<file path="config.mk">
export PLATFORM = asap7
export DESIGN_NAME = stall_ctl
export DESIGN_NICKNAME = d
export VERILOG_FILES = /design/src/rtl/stall_ctl.sv
export SDC_FILE = /design/constraint.sdc
export NUM_CORES = 1
export LEC_CHECK = 0
export ABC_AREA = 0
export ABC_CLOCK_PERIOD_IN_PS = 250
export BUFFER_PORTS_ARGS = -buffer_cell BUFx2_ASAP7_75t_R
export CORE_ASPECT_RATIO = 0.7
export CORE_UTILIZATION = 45
export CORNER = BC
export DETAILED_ROUTE_END_ITERATION = 8
export PLACE_DENSITY = 0.72
export SYNTH_ARGS = -nofsm -noshare
export SYNTH_HDL_FRONTEND = slang
export SYNTH_SLANG_ARGS = --single-unit
</file>
<file path="constraint.sdc">
# times in ps, capacitances in fF
create_clock -name clk -period 250 [get_ports clk]
set_input_delay 12.5 -clock clk [delete_from_list [all_inputs] [get_ports clk]]
set_output_delay 12.5 -clock clk [all_outputs]
set_load 5 [all_outputs]
</file>
<file path="src/rtl/stall_ctl.sv">
// Pipeline interlock for the mips789 core: decides whether the ID stage may
// advance, injects ID/EX bubbles, and tracks the multi-cycle mul/div unit.
module stall_ctl #(
    parameter int MD_CYCLES = 33
) (
    input  logic        clk,
    input  logic        rst,
    input  logic [4:0]  id_rs_rn,
    input  logic [4:0]  id_rt_rn,
    input  logic        id_use_rs,
    input  logic        id_use_rt,
    input  logic        id_is_branch,
    input  logic        id_md_rd,
    input  logic        id_md_start,
    input  logic [4:0]  ex_wr_rn,
    input  logic        ex_we,
    input  logic        ex_is_load,
    input  logic [4:0]  mem_wr_rn,
    input  logic        mem_we,
    input  logic        mem_is_load,
    input  logic        md_start,
    input  logic        ext_pause,
    output logic        pause,
    output logic        id_ex_clr,
    output logic        md_busy,
    output logic [1:0]  stall_state,
    output logic [15:0] stall_cnt
);

    localparam logic [1:0] ST_RUN    = 2'd0;
    localparam logic [1:0] ST_LD     = 2'd1;
    localparam logic [1:0] ST_MD     = 2'd2;
    localparam logic [1:0] ST_FROZEN = 2'd3;
    localparam logic [5:0] MD_LOAD   = 6'(MD_CYCLES);

    logic [5:0] md_cnt;
    logic       ld_ex, br_ex, br_mem, md_hz, ld_haz, haz;

    // r0 is hard-wired zero, so a write to it never creates a dependency.
    function automatic logic reg_match(
        input logic [4:0] rn,
        input logic [4:0] rs,
        input logic [4:0] rt,
        input logic       use_rs,
        input logic       use_rt
    );
        return ((use_rs && rs == rn) || (use_rt && rt == rn)) && (rn != 5'd0);
    endfunction

    function automatic logic [15:0] sat_inc(input logic [15:0] v);
        return (v == 16'hFFFF) ? v : v + 16'd1;
    endfunction

    always_comb begin
        ld_ex  = ex_we && ex_is_load &&
                 reg_match(ex_wr_rn, id_rs_rn, id_rt_rn, id_use_rs, id_use_rt);
        br_ex  = id_is_branch && ex_we &&
                 reg_match(ex_wr_rn, id_rs_rn, id_rt_rn, id_use_rs, id_use_rt);
        br_mem = id_is_branch && mem_we && mem_is_load &&
                 reg_match(mem_wr_rn, id_rs_rn, id_rt_rn, id_use_rs, id_use_rt);
        md_hz  = md_busy && (id_md_rd || id_md_start);
        ld_haz = ld_ex || br_ex || br_mem;
        haz    = ld_haz || md_hz;
    end

    // A frozen pipe holds ID/EX, so no bubble is needed while ext_pause is high.
    always_comb begin
        pause     = haz || ext_pause;
        id_ex_clr = haz && !ext_pause;
        if (ext_pause)
            stall_state = ST_FROZEN;
        else if (md_hz)
            stall_state = ST_MD;
        else if (ld_haz)
            stall_state = ST_LD;
        else
            stall_state = ST_RUN;
    end

    assign md_busy = (md_cnt != 6'd0);

    // The mul/div unit runs free: a new start always reloads, freezes are ignored.
    always_ff @(posedge clk or negedge rst) begin
        if (!rst)
            md_cnt <= 6'd0;
        else if (md_start)
            md_cnt <= MD_LOAD;
        else if (md_cnt != 6'd0)
            md_cnt <= md_cnt - 6'd1;
    end

    always_ff @(posedge clk or negedge rst) begin
        if (!rst)
            stall_cnt <= 16'd0;
        else if (id_ex_clr)
            stall_cnt <= sat_inc(stall_cnt);
    end

endmodule

</file>
After elaboration in Yosys (flattened, before gate mapping)
Index checks and enable logic that the tools add are counted.
{"block": "word_totals", "elab_cells": 43, "output_inout_bits": 21, "input_bits": 33, "regBits": 22}
{"block": "op_classes", "n_bitwise": 1, "n_reduce_logical": 28, "n_eq_ne": 5, "mux": 5, "addsub": 2}
{"operator": "equality test 5 bit", "n": 4}
{"operator": "adder 16 x 1 -> 16 bit (second input constant)", "n": 1}
{"operator": "equality test 16 bit (second input constant)", "n": 1}
{"operator": "logical AND 1 bit", "n": 15}
{"operator": "2-to-1 mux 6 bit", "n": 2}
{"operator": "nonzero test 5 bit", "n": 2}
{"operator": "logical OR 1 bit", "n": 7}
{"operator": "nonzero test 6 bit", "n": 1}
{"operator": "subtractor 6 x 1 -> 6 bit (second input constant)", "n": 1}
{"operator": "2-to-1 mux 2 bit", "n": 2}
{"operator": "AND reduction 2 bit", "n": 1}
{"operator": "nonzero test 2 bit", "n": 1}
{"operator": "zero test 1 bit", "n": 1}
{"operator": "2-to-1 mux 1 bit", "n": 1}
{"operator": "NOT 1 bit", "n": 1}

Longest topological paths before layout
Gate-level depths: netlist (run 1).
{"block": "depth", "ltp_word": 10, "depth_mapped": 9, "depth_no_buf": 7}

Worst setup path after synthesis (run 1)
OpenSTA, ideal clock, no wires.
{"block": "synth_path", "path_kind": "register -> register", "startpoint": "register stall_cnt[0]", "endpoint": "register stall_cnt[0]", "synth_period_minus_slack_ps": 242.1, "setup_slack_ps": 7.9, "arrival_ps": 226.7, "n_path_buf": 1, "setup_time_ps": 15.4, "path_stages_with_launch": 8, "t_required_ps": 234.6, "cell_sequence": "DFFASRHQNx1 -> OR5x1 -> OR3x2 -> OR5x1 -> OR3x1 -> BUFx6f -> AND3x1 -> XNOR2x1"}
{"block": "synth_via", "elab_chain_cells": 3, "word_cells_on_any_way": 4, "classes_between": "add/sub: 1; eq/ne: 1; bitwise: 1; reduce/logical: 1"}
{"element": "start, declared", "line_no": "27", "source": "output logic [15:0] stall_cnt"}
{"element": "start signal, assigned", "line_no": "96", "source": "stall_cnt <= sat_inc(stall_cnt);"}
{"element": "parallel branches: the longest is 3 deep, another holds adder 16 x 1 -> 16 bit"}
Several ways; the timed one is not identified.
A chain may end at the register's enable or synchronous reset.

Worst setup path after layout (run 1)
{"block": "layout_path", "startpoint": "register md_cnt[1]", "endpoint": "output id_ex_clr"}
{"block": "layout_via", "elab_chain_cells": 4}
{"element": "start, declared", "line_no": "36", "source": "logic [5:0] md_cnt;"}
{"element": "start signal, assigned", "line_no": "89", "source": "md_cnt <= md_cnt - 6'd1;"}
{"element": "nonzero test 6 bit", "line_no": "80", "source": "assign md_busy = (md_cnt != 6'd0);"}
{"element": "logical AND 1 bit", "line_no": "61", "source": "md_hz = md_busy && (id_md_rd || id_md_start);"}
{"element": "logical OR 1 bit", "line_no": "63", "source": "haz = ld_haz || md_hz;"}
{"element": "logical AND 1 bit", "line_no": "69", "source": "id_ex_clr = haz && !ext_pause;"}
{"element": "end, declared", "line_no": "24", "source": "output logic id_ex_clr,"}
No other way between the ends.

==> run summary, run 1 <==
• **M3 routed wirelength** 200 µm
• **arrival time of data at the critical path endpoint** 229 ps
• **overall via count from detail_route** 1734
• **Max Used Layer** M5
• **total power divided by cell area** 22200 mW/mm²
• **routability-driven placement congestion ratio** 0.526
• **synthesized area per cell** 0.143 µm²
• **relative area change from synthesis to final layout** 33.2%
• **number of iterations in the first detailed-routing pass** 3
• **final cell area excluding filler cells** 29.9 µm²
• **achievable clock frequency** 4140 MHz
• **final-report setup violation count** 0
• **Critical Path Sink Type** output port
• **setup tns final** 0 ps
• **final period demand of the worst path** 241 ps
• **buffer cell driving the clock tree root** BUFx2_ASAP7_75t_R
• **number of diodes** 0
• **clock latency on the worst-skew pair** 36 ps
• **R2R Setup Slk** 11 ps
• **Longest Clk Path Bufs** 2
• **data required time at the worst endpoint** 238 ps
• **commonest cells in the synthesized netlist** INVx1_ASAP7_75t_R, DFFASRHQNx1_ASAP7_75t_R, XNOR2x2_ASAP7_75t_R
• **Placement Rows** 21
• **Register Area** 8.34 µm²
• **M4 wire length** 43 µm
• **launching element type of the critical path** register
• **most common cell in the netlist** INVx1_ASAP7_75t_R
• **Cell Area, Placed** 28.8 µm²
• **area occupied by multi-input gates** 12.5 µm²
• **Inserted Clock Buffers** 3
• **path class of the lowest-slack min-delay path** primary input to async pin
• **DRT Wirelength** 448 µm
• **via density per instance** 5.94
• **total I/O pin count** 54
• **number of levels in the clock H-tree** 1
• **count of pins over their slew limit** 0
• **portion of the post-synthesis area used by sequential elements** 37.1%
• **RSZ-0062 raised after global routing** false
• **first-pass GRT wire length** 719 µm
• **post-layout power** 0.665 mW
• **post-route DRC violation count** 0
• **Total GRT Usage** 6.77%
• **clock skew after layout** 3.38 ps
• **wire length the detailed router placed on M2** 172 µm
• **clock tree from TritonCTS** built
• **Hold Fails Final Rpt** 0
• **result of the run** finished clean
• **Routed wire per std cell** 1.53 µm
• **Final Cycle Share** 96.5%
• **netlist area before placement** 22.5 µm²
• **horizontal die dimension** 10.4 µm
• **max-cap violation count** 0
• **Final nets** 284
• **Remaining Overflow, GRT** 0
• **Core ar.** 47.5 µm²
• **Setup CP Type** register to output port
• **core utilization of the finished layout** 63.0%
• **relative slew slack** 78.8%
• **layout filler cell count** 307
• **Starting Density** 47.3%
• **top cell type's share of synthesized area** 37.1%
• **Post-synth ARST share** 100%
• **DRT iter0 DRCs** 55
• **die extent in y** 7.91 µm
• **leakage power figure** 17.5 nW
• **CTS clk-pin slew, worst paths** 29 ps
• **Port Buf Inserts** 53
• **worst vdd ir** 5.21 mV
• **full die area** 82.6 µm²
• **largest net degree at the start of global routing** 23
• **Antenna Violating Nets Remaining** 0
• **top_reg_cell synth** DFFASRHQNx1_ASAP7_75t_R
• **proportion of layout cells with a drive suffix above 1** 49.2%
• **Worst Max-Slew Pin Slew** 67.7 ps
• **vias in the first global route** 1669
• **synthesized flop and latch total** 22
• **post-DP HPWL** 378 µm
• **Distinct cells, synth** 29
• **Area contributors post-synth** DFFASRHQNx1_ASAP7_75t_R, XNOR2x2_ASAP7_75t_R, XNOR2x1_ASAP7_75t_R
• **cell type with the highest aggregate area in the netlist** DFFASRHQNx1_ASAP7_75t_R
• **Worst Hold Margin** 2.38 ps
• **Synth Instances** 157
• **count of synthesis-stage warnings from yosys** 1
• **CTS sink count** 22
• **maximum fanout along the worst path** 4
-- layout by cell type (no fill, tap or decap), drive strengths merged --
master	netlist	layout
XOR2	1	1
TIEHI	1	22
AND2	6	6
AND3	10	10
NOR2	7	7
AO21	4	4
OA211	1	1
NAND2	3	3
OR4	2	2
OR2	5	5
AOI22	1	1
OR3	4	4
OA222	1	1
OA21	7	7
AND4	12	12
OR5	5	5
BUF	4	75
DFFASRHQN	22	22
INV	26	27
AOI211	1	1
AND5	2	2
XNOR2	30	30
AOI21	2	2
-- worst max-delay path, stage by stage (launching register included) --
cell and delay, ps:
DFFASRHQNx1_ASAP7_75t_R 52, AND4x1_ASAP7_75t_R 29, NAND2x1_ASAP7_75t_R 11, OR2x2_ASAP7_75t_R 22
OA21x2_ASAP7_75t_R 16, OR3x2_ASAP7_75t_R 26, AND2x2_ASAP7_75t_R 16, BUFx2_ASAP7_75t_R 19
-- metrics by stage --
stage,setup slack (ps),instances
after floorplan,7.88,178
after global placement,11.6,278
after detailed placement,9.04,278
after CTS,4.20,287
after global routing,0.00749,292
final,8.63,292
-- registers in the layout, indices dropped and copies added, names as in the netlist --
register,count
md_cnt,6
stall_cnt,16
-- final timing paths --
check | start | endpoint | cells past startpoint
setup / recovery | md_cnt[1] | id_ex_clr | 7
hold / removal | rst | stall_cnt[14] | 3
setup reg to reg | stall_cnt[4] | stall_cnt[7] | 8
hold reg to reg | stall_cnt[13] | stall_cnt[13] | 1
max in group asynchronous | rst | stall_cnt[0] | 3
min in group clk | ext_pause | stall_cnt[14] | 4
-- power breakdown --
| part | total, mW | internal [mW] | switching [mW] |
|---|---|---|---|
| registers | 0.240 | 0.193 | 0.0470 |
| logic | 0.363 | 0.176 | 0.187 |
| clock network | 0.0614 | 0.0188 | 0.0426 |
-- area by class of cell --
type	instances	share of cell area, %
tie cells	22	3.22
inverters	26	3.80
clock buffers	3	0.731
multi-input cells	104	41.8
clock inverters	1	0.244
flip-flops and latches	22	27.9
well taps	42	4.09
repair buffers	72	18.2
-- logic make-up (layout without fill, tap and decap cells) --
family          Yosys count  after routing  synth area share [%]
other cells               1             22                 0.195
simple gates             56             56                  24.1
buf+inv                  30            102                  7.07
compound gates           17             17                  8.50
flops                    22             22                  37.1
xor+xnor                 31             31                  23.0
-- per-layer routing --
layer	track usage, %	up-vias
M2	16.1	909
M1	-	671
M6	0	0
M4	2.58	44
M3	12.3	110
M7	0	-
M5	2.38	0
-- repair_timing --
item                                    CTS  global route
pin swaps                                 1             8
endpoints found under the hold margin    27             2
endpoints found under the setup margin    1             7
setup buffers                             1             4
gates resized for setup                   0             1
hold buffers                              4             1
(Power assumes the default switching activity.)
==> run 2: changes to the inputs <==
- BUFFER_PORTS_ARGS: -buffer_cell BUFx2_ASAP7_75t_R -> default
- CTS_BUF_LIST: default -> BUFx4_ASAP7_75t_R BUFx8_ASAP7_75t_R BUFx16f_ASAP7_75t_R
- DONT_BUFFER_PORTS: default -> 1
- MAX_ROUTING_LAYER: default -> M5
- PLACE_DENSITY: 0.72 -> 0.62
==> run 2 against run 1 <==
Against the previous run:
- clock power rose by 44%
- combinational power is 22% lower
- non-clock buffer count shrank 54
- critical path type is now register to register
- sequential cell count unchanged
- clock skew fell by 1.0 ps
- routed wire length is the same
- clock-buffer cell count increased by 1
- first-iteration DRC count down 11%
- worst hold slack got worse by 2.2 ps
- critical path depth stayed put
==> run summary, run 2 (same netlist as run 1, synthesis figures left out) <==
• **Resize count post-CTS** 0, unchanged
• **path class of the lowest-slack min-delay path** primary input to register, was primary input to async pin
• **data required time at the worst endpoint** 276 ps, was 238 ps
• **worst vdd ir** 7.78 mV, was 5.21 mV
• **Antenna Violating Nets Remaining** 0, unchanged
• **Port Buf Inserts** 0, was 53
• **Routed wire per std cell** 1.88 µm, was 1.53 µm
• **post-DP HPWL** 360 µm, was 378 µm
• **placed cell count** 225, was 278
• **relative area change from synthesis to final layout** 16.2%, was 33.2%
• **switching portion of total power** 41.5%, about the same
• **die extent in y** 7.91 µm, unchanged
• **full die area** 82.6 µm², unchanged
• **post-route DRC violation count** 0, unchanged
• **DRT Wirelength** 448 µm, unchanged
• **Worst Max-Slew Pin Slew** 71.8 ps, was 67.7 ps
• **max-cap violation count** 0, unchanged
• **leading cell type in the layout, fill and taps excluded** INVx1_ASAP7_75t_R, was BUFx2_ASAP7_75t_R
• **Critical Path Sink Type** register, was output port
• **routability-driven placement congestion ratio** 0.636, was 0.526
• **Starting Density** 47.3%, unchanged
• **achievable clock frequency** 4140 MHz, about the same
• **Core ar.** 47.5 µm², unchanged
• **clock skew after layout** 2.38 ps, was 3.38 ps
• **number of flip-flops in the largest register** 16, unchanged
• **first-pass GRT wire length** 726 µm, was 719 µm
• **proportion of layout cells with a drive suffix above 1** 34.7%, was 49.2%
• **final period demand of the worst path** 242 ps, was 241 ps
• **number of diodes** 0, unchanged
• **Setup CP Type** register to register, was register to output port
• **clock latency on the worst-skew pair** 40 ps, was 36 ps
• **total I/O pin count** 54, unchanged
• **buffer cell driving the clock tree root** BUFx4_ASAP7_75t_R, was BUFx2_ASAP7_75t_R
• **registers with the most flip-flops** stall_cnt x16, md_cnt x6, unchanged
• **count of pins over their slew limit** 0, unchanged
• **post-layout power** 0.616 mW, was 0.665 mW
• **clock tree from TritonCTS** built, unchanged
• **DRT iter0 DRCs** 49, was 55
• **net switching power** 0.256 mW, was 0.276 mW
• **Inserted Clock Buffers** 3, unchanged
• **number of levels in the clock H-tree** 1, unchanged
• **layout filler cell count** 253, was 307
• **core utilization of the finished layout** 55.0%, was 63.0%
• **CTS clk-pin slew, worst paths** 19 ps, was 29 ps
• **arrival time of data at the critical path endpoint** 268 ps, was 229 ps
• **horizontal die dimension** 10.4 µm, unchanged
• **final non-filler cell total** 238, was 292
• **Placement Rows** 21, unchanged
• **final-report setup violation count** 0, unchanged
• **launching element type of the critical path** register, unchanged
• **maximum fanout along the worst path** 7, was 4
• **proportion of power drawn by flip-flops and latches** 39.8%, was 36.2%
• **Int Pwr** 0.360 mW, was 0.389 mW
• **overall via count from detail_route** 1533, was 1734
• **setup tns final** 0 ps, unchanged
• **relative slew slack** 77.6%, was 78.8%
• **Remaining Overflow, GRT** 0, unchanged
• **Final nets** 230, was 284
• **CTS sink count** 22, unchanged
• **largest net degree at the start of global routing** 23, unchanged
• **Longest Clk Path Bufs** 2, unchanged
• **R2R Setup Slk** 8 ps, was 11 ps
• **Hold Fails Final Rpt** 0, unchanged
• **total power divided by cell area** 23600 mW/mm², was 22200 mW/mm²
• **RSZ-0062 raised after global routing** false, unchanged
• **via density per instance** 6.44, was 5.94
• **top library cells by usage in the layout, fill and taps aside** INVx1_ASAP7_75t_R, DFFASRHQNx1_ASAP7_75t_R, TIEHIx1_ASAP7_75t_R, was BUFx2_ASAP7_75t_R, INVx1_ASAP7_75t_R, DFFASRHQNx1_ASAP7_75t_R, TIEHIx1_ASAP7_75t_R, XNOR2x2_ASAP7_75t_R
• **result of the run** finished clean, unchanged
• **Final Cycle Share** 96.7%, was 96.5%
• **register bank with the most flops** stall_cnt, unchanged
• **Total GRT Usage** 9.21%, was 6.77%
• **logic gate share of total power** 45.8%, was 54.6%
• **vias in the first global route** 1495, was 1669
• **clock power share** 14.4%, was 9.2%
• **number of iterations in the first detailed-routing pass** 3, unchanged
• **leakage power figure** 15.0 nW, was 17.5 nW
[run 2: cell types whose count changed in the layout (fill, tap and decap cells not counted)]
| cell | delta |
|---|---|
| OR3x2_ASAP7_75t_R | -1 |
| OR3x1_ASAP7_75t_R | +1 |
| BUFx2_ASAP7_75t_R | -53 |
| BUFx3_ASAP7_75t_R | -4 |
| BUFx8_ASAP7_75t_R | +1 |
| INVx3_ASAP7_75t_R | -1 |
| BUFx4_ASAP7_75t_R | +3 |
[run 2: area by class of cell]
class | instances | area (µm²) | area share, %
clock buffers | 4 | 0.481 | 1.84
inverters | 26 | 1.14 | 4.36
multi-input cells | 104 | 12.5 | 47.9
flip-flops and latches | 22 | 8.34 | 32.0
well taps | 42 | 1.22 | 4.69
tie cells | 22 | 0.962 | 3.69
repair buffers | 18 | 1.46 | 5.59
[run 2: worst max-delay path, stage by stage, from the launching register on]
cell	delay [ps]
DFFASRHQNx1_ASAP7_75t_R	44
OR5x1_ASAP7_75t_R	36
OR3x2_ASAP7_75t_R	30
OR5x1_ASAP7_75t_R	37
OR3x1_ASAP7_75t_R	34
BUFx3_ASAP7_75t_R	22
AND4x2_ASAP7_75t_R	16
XNOR2x1_ASAP7_75t_R	8
[run 2: final timing paths]
path,start,endpoint,cells past startpoint
max,stall_cnt[1],stall_cnt[3],7
min,ext_pause,stall_cnt[11],4
max reg2reg,stall_cnt[1],stall_cnt[3],7
min reg2reg,stall_cnt[12],stall_cnt[12],1
max in group asynchronous,rst,stall_cnt[12],3
min in group asynchronous,rst,stall_cnt[4],3
[run 2: power by group through the flow]
stage / clock network (mW) / registers, mW / logic (mW)
after floorplan: 0 / 0.253 / 0.226
after global placement: 0 / 0.248 / 0.273
after detailed placement: 0 / 0.249 / 0.275
after CTS: 0.0907 / 0.246 / 0.284
after global routing: 0.0934 / 0.249 / 0.292
final: 0.0887 / 0.245 / 0.282
[run 2: metrics by stage]
stage,hold WS (ps),instance area [µm²],setup WS (ps)
after global placement,-3.94,24.9,13.2
final,0.184,26.1,8.24
after global routing,0.0603,26.1,2.97
after detailed placement,-4.00,24.9,10.8
after CTS,1.01,26.1,9.12
after floorplan,-4.40,23.4,7.88
[run 2: routing by layer]
metal	vias to the layer above	routed length, µm	track usage (%)
M1	563	-	-
M2	823	167	15.1
M3	113	195	13.6
M4	34	50	3.35
M5	0	33	2.70
M6	0	0	-
M7	-	0	-
[run 2: repair_timing]
item,in CTS,in global routing
hold buffers,8,0
hold endpoints to repair,39,0
endpoints found under the setup margin,1,0
setup buffers,1,0
==> run 3: changes to the inputs <==
- ABC_AREA: 0 -> 1
==> run 3 against run 2 <==
Against the previous run:
- via count rose by 29%
- clock-buffer cell count fell by 1
- non-clock buffer count rose by 2
- combinational power fell by 24%
- clock power fell by 15%
- total power fell by 30%
- critical path type unchanged
- critical endpoint is now stall_cnt[2]
- largest power group unchanged
==> run summary, run 3 <==
• **clock tree from TritonCTS** built, unchanged
• **synthesized flop and latch total** 22, unchanged
• **data required time at the worst endpoint** 279 ps, was 276 ps
• **top cell type's share of synthesized area** 26.2%, was 37.1%
• **source of the worst register-to-register timing path** stall_cnt[1], unchanged
• **Final nets** 308, was 230
• **capture instance of the worst register-to-register path** stall_cnt[2], was stall_cnt[3]
• **RSZ-0062 raised after global routing** false, unchanged
• **largest family of logic cells by synthesized area** simple AND/OR/NAND/NOR gates, unchanged
• **achievable clock frequency** 4230 MHz, was 4140 MHz
• **maximum fanout along the worst path** 7, unchanged
• **adder and majority cell fraction of the synthesized area** 0%, unchanged
• **total power divided by cell area** 12300 mW/mm², was 23600 mW/mm²
• **commonest cells in the synthesized netlist** INVx1_ASAP7_75t_R, NOR2x1_ASAP7_75t_R, DFFASRHQNx1_ASAP7_75t_R, was INVx1_ASAP7_75t_R, DFFASRHQNx1_ASAP7_75t_R, XNOR2x2_ASAP7_75t_R
• **synthesized area per cell** 0.136 µm², was 0.143 µm²
• **R2R cell count** 9, was 7
• **Placement Rows** 25, was 21
• **portion of the post-synthesis area used by sequential elements** 26.2%, was 37.1%
• **setup tns final** 0 ps, unchanged
• **Critical Path Sink Type** register, unchanged
• **count of synthesis-stage warnings from yosys** 1, unchanged
• **Worst Max-Slew Pin Slew** 73.3 ps, was 71.8 ps
• **post-synthesis share of cell area spent on xor and xnor gates** 13.1%, was 23.0%
• **Core ar.** 67.4 µm², was 47.5 µm²
• **clock skew after layout** 2.81 ps, was 2.38 ps
• **Total GRT Usage** 8.50%, was 9.21%
• **simple-gate share of the synthesized area** 36.0%, was 24.1%
• **post-route DRC violation count** 0, unchanged
• **Area contributors post-synth** DFFASRHQNx1_ASAP7_75t_R, NAND3x1_ASAP7_75t_R, OAI21x1_ASAP7_75t_R, was DFFASRHQNx1_ASAP7_75t_R, XNOR2x2_ASAP7_75t_R, XNOR2x1_ASAP7_75t_R
• **vias in the first global route** 1874, was 1495
• **worst vdd ir** 3.88 mV, was 7.78 mV
• **Post-synth ARST share** 100%, unchanged
• **DRT iter0 DRCs** 9, was 49
• **placed cell count** 309, was 225
• **post-layout power** 0.434 mW, was 0.616 mW
• **count of pins over their slew limit** 0, unchanged
• **overall via count from detail_route** 1980, was 1533
• **leading cell type in the layout, fill and taps excluded** INVx1_ASAP7_75t_R, unchanged
• **proportion of layout cells with a drive suffix above 1** 31.0%, was 34.7%
• **final period demand of the worst path** 237 ps, was 242 ps
• **Routed wire per std cell** 1.70 µm, was 1.88 µm
• **Synth Instances** 235, was 157
• **path class of the lowest-slack min-delay path** primary input to async pin, was primary input to register
• **first-pass GRT wire length** 898 µm, was 726 µm
• **M3 routed wirelength** 215 µm, was 195 µm
• **max-cap violation count** 0, unchanged
• **number of diodes** 0, unchanged
• **top library cells by usage in the layout, fill and taps aside** INVx1_ASAP7_75t_R, NOR2x1_ASAP7_75t_R, DFFASRHQNx1_ASAP7_75t_R, TIEHIx1_ASAP7_75t_R, was INVx1_ASAP7_75t_R, DFFASRHQNx1_ASAP7_75t_R, TIEHIx1_ASAP7_75t_R
• **R2R Setup Slk** 13 ps, was 8 ps
• **arrival time of data at the critical path endpoint** 266 ps, was 268 ps
• **Resize count post-CTS** 0, unchanged
• **final non-filler cell total** 324, was 238
• **number of flip-flops in the largest register** 16, unchanged
• **Remaining Overflow, GRT** 0, unchanged
• **relative slew slack** 77.1%, was 77.6%
• **CTS clk-pin slew, worst paths** 20 ps, was 19 ps
• **wire length the detailed router placed on M2** 246 µm, was 167 µm
• **Antenna Violating Nets Remaining** 0, unchanged
• **Worst Hold Margin** 3.92 ps, was 0.184 ps
• **largest net degree at the start of global routing** 23, unchanged
• **total I/O pin count** 54, unchanged
• **result of the run** finished clean, unchanged
• **buffer cell driving the clock tree root** BUFx4_ASAP7_75t_R, unchanged
• **number of iterations in the first detailed-routing pass** 3, unchanged
• **leakage power figure** 19.9 nW, was 15.0 nW
• **via density per instance** 6.11, was 6.44
• **Final Cycle Share** 94.7%, was 96.7%
• **clock latency on the worst-skew pair** 41 ps, was 40 ps
• **final-report setup violation count** 0, unchanged
• **compound-cell area share of the yosys netlist** 14.6%, was 8.50%
• **Hold Fails Final Rpt** 0, unchanged
• **die extent in y** 9.04 µm, was 7.91 µm
• **registers with the most flip-flops** stall_cnt x16, md_cnt x6, unchanged
• **DRT Wirelength** 551 µm, was 448 µm
• **relative area change from synthesis to final layout** 10.9%, was 16.2%
• **Starting Density** 47.3%, about the same
• **launch point of the critical path** stall_cnt[1], unchanged
• **M4 wire length** 53 µm, was 50 µm
• **Distinct cells, synth** 30, was 29
• **top_reg_cell synth** DFFASRHQNx1_ASAP7_75t_R, unchanged
• **Inserted Clock Buffers** 3, unchanged
• **routability-driven placement congestion ratio** 0.544, was 0.636
• **most common cell in the netlist** INVx1_ASAP7_75t_R, unchanged
• **Setup CP Type** register to register, unchanged
• **full die area** 109 µm², was 82.6 µm²
• **launching element type of the critical path** register, unchanged
• **Port Buf Inserts** 0, unchanged
• **cell type with the highest aggregate area in the netlist** DFFASRHQNx1_ASAP7_75t_R, unchanged
• **CTS sink count** 22, unchanged
• **Longest Clk Path Bufs** 2, unchanged
• **post-DP HPWL** 448 µm, was 360 µm
• **horizontal die dimension** 12.1 µm, was 10.4 µm
• **netlist area before placement** 31.9 µm², was 22.5 µm²
• **register bank with the most flops** stall_cnt, unchanged
• **number of levels in the clock H-tree** 1, unchanged
==> run 3: power by group <==
| group | switching (mW) | leakage [nW] | internal (mW) | total [mW] |
|---|---|---|---|---|
| clock | 0.0447 | 0.277 | 0.0311 | 0.0758 |
| combinational | 0.125 | 17.2 | 0.0891 | 0.214 |
| sequential | 0.0204 | 2.41 | 0.123 | 0.143 |
==> run 3: worst max path at each step <==
| stage | slack [ps] | end |
|---|---|---|
| 2_1_floorplan | 17 | stall_cnt[0] |
| 3_3_place_gp | 15 | stall_cnt[1] |
| 3_5_place_dp | 12 | stall_cnt[1] |
| 4_1_cts | 11 | stall_cnt[2] |
| 5_1_grt | 3 | stall_cnt[3] |
| 6_report | 13 | stall_cnt[2] |
==> run 3: final cells by class <==
type | instances | area (µm²)
well taps | 50 | 1.46
clock inverters | 1 | 0.0729
repair buffers | 20 | 1.82
clock buffers | 3 | 0.306
inverters | 44 | 2.07
multi-input cells | 162 | 20.3
tie cells | 22 | 0.962
flip-flops and latches | 22 | 8.34
fillers | 370 | 32.1
==> run 3: through the flow <==
stage               worst slack (ps)  area, µm²  util, %
finish                          13.4       35.3     52.4
global route                    2.70       35.3     52.4
CTS                             10.9       35.0     51.9
detailed placement              12.3       34.1     50.6
global placement                15.1       34.1     50.6
floorplan                       17.4       32.8        -
==> run 3: timing repair <==
item | in CTS | in global routing
endpoints found under the hold margin | 31 | 0
setup buffers | 0 | 4
endpoints found under the setup margin | 0 | 11
hold buffers | 7 | 0
==> run 3: cells by family (layout without fill, tap and decap cells) <==
logic type | after synthesis | count (layout)
XOR/XNOR | 26 | 26
flip-flops | 22 | 22
AO/OA/AOI/OAI | 40 | 40
buffers and inverters | 50 | 68
AND/OR/NAND/NOR | 96 | 96
other | 1 | 22
==> run 3: worst max-delay path, cell delays in order, from the launching register on <==
cell and delay [ps]:
DFFASRHQNx1_ASAP7_75t_R 54, NOR2x2_ASAP7_75t_R 15, NAND3x1_ASAP7_75t_R 23, NOR3x2_ASAP7_75t_R 21
NAND3x2_ASAP7_75t_R 18, NOR2x2_ASAP7_75t_R 18, NAND3x2_ASAP7_75t_R 26, BUFx6f_ASAP7_75t_R 22
NAND3x1_ASAP7_75t_R 12, NAND2x2_ASAP7_75t_R 9
==> run 3: layer usage <==
metal,share of wire [%],vias to the layer above,track usage [%]
M1,-,784,-
M2,45,1046,16.3
M3,39,108,10.7
M4,9.6,42,2.68
M5,6.5,0,2.41
M6,0,0,-
M7,0,-,-
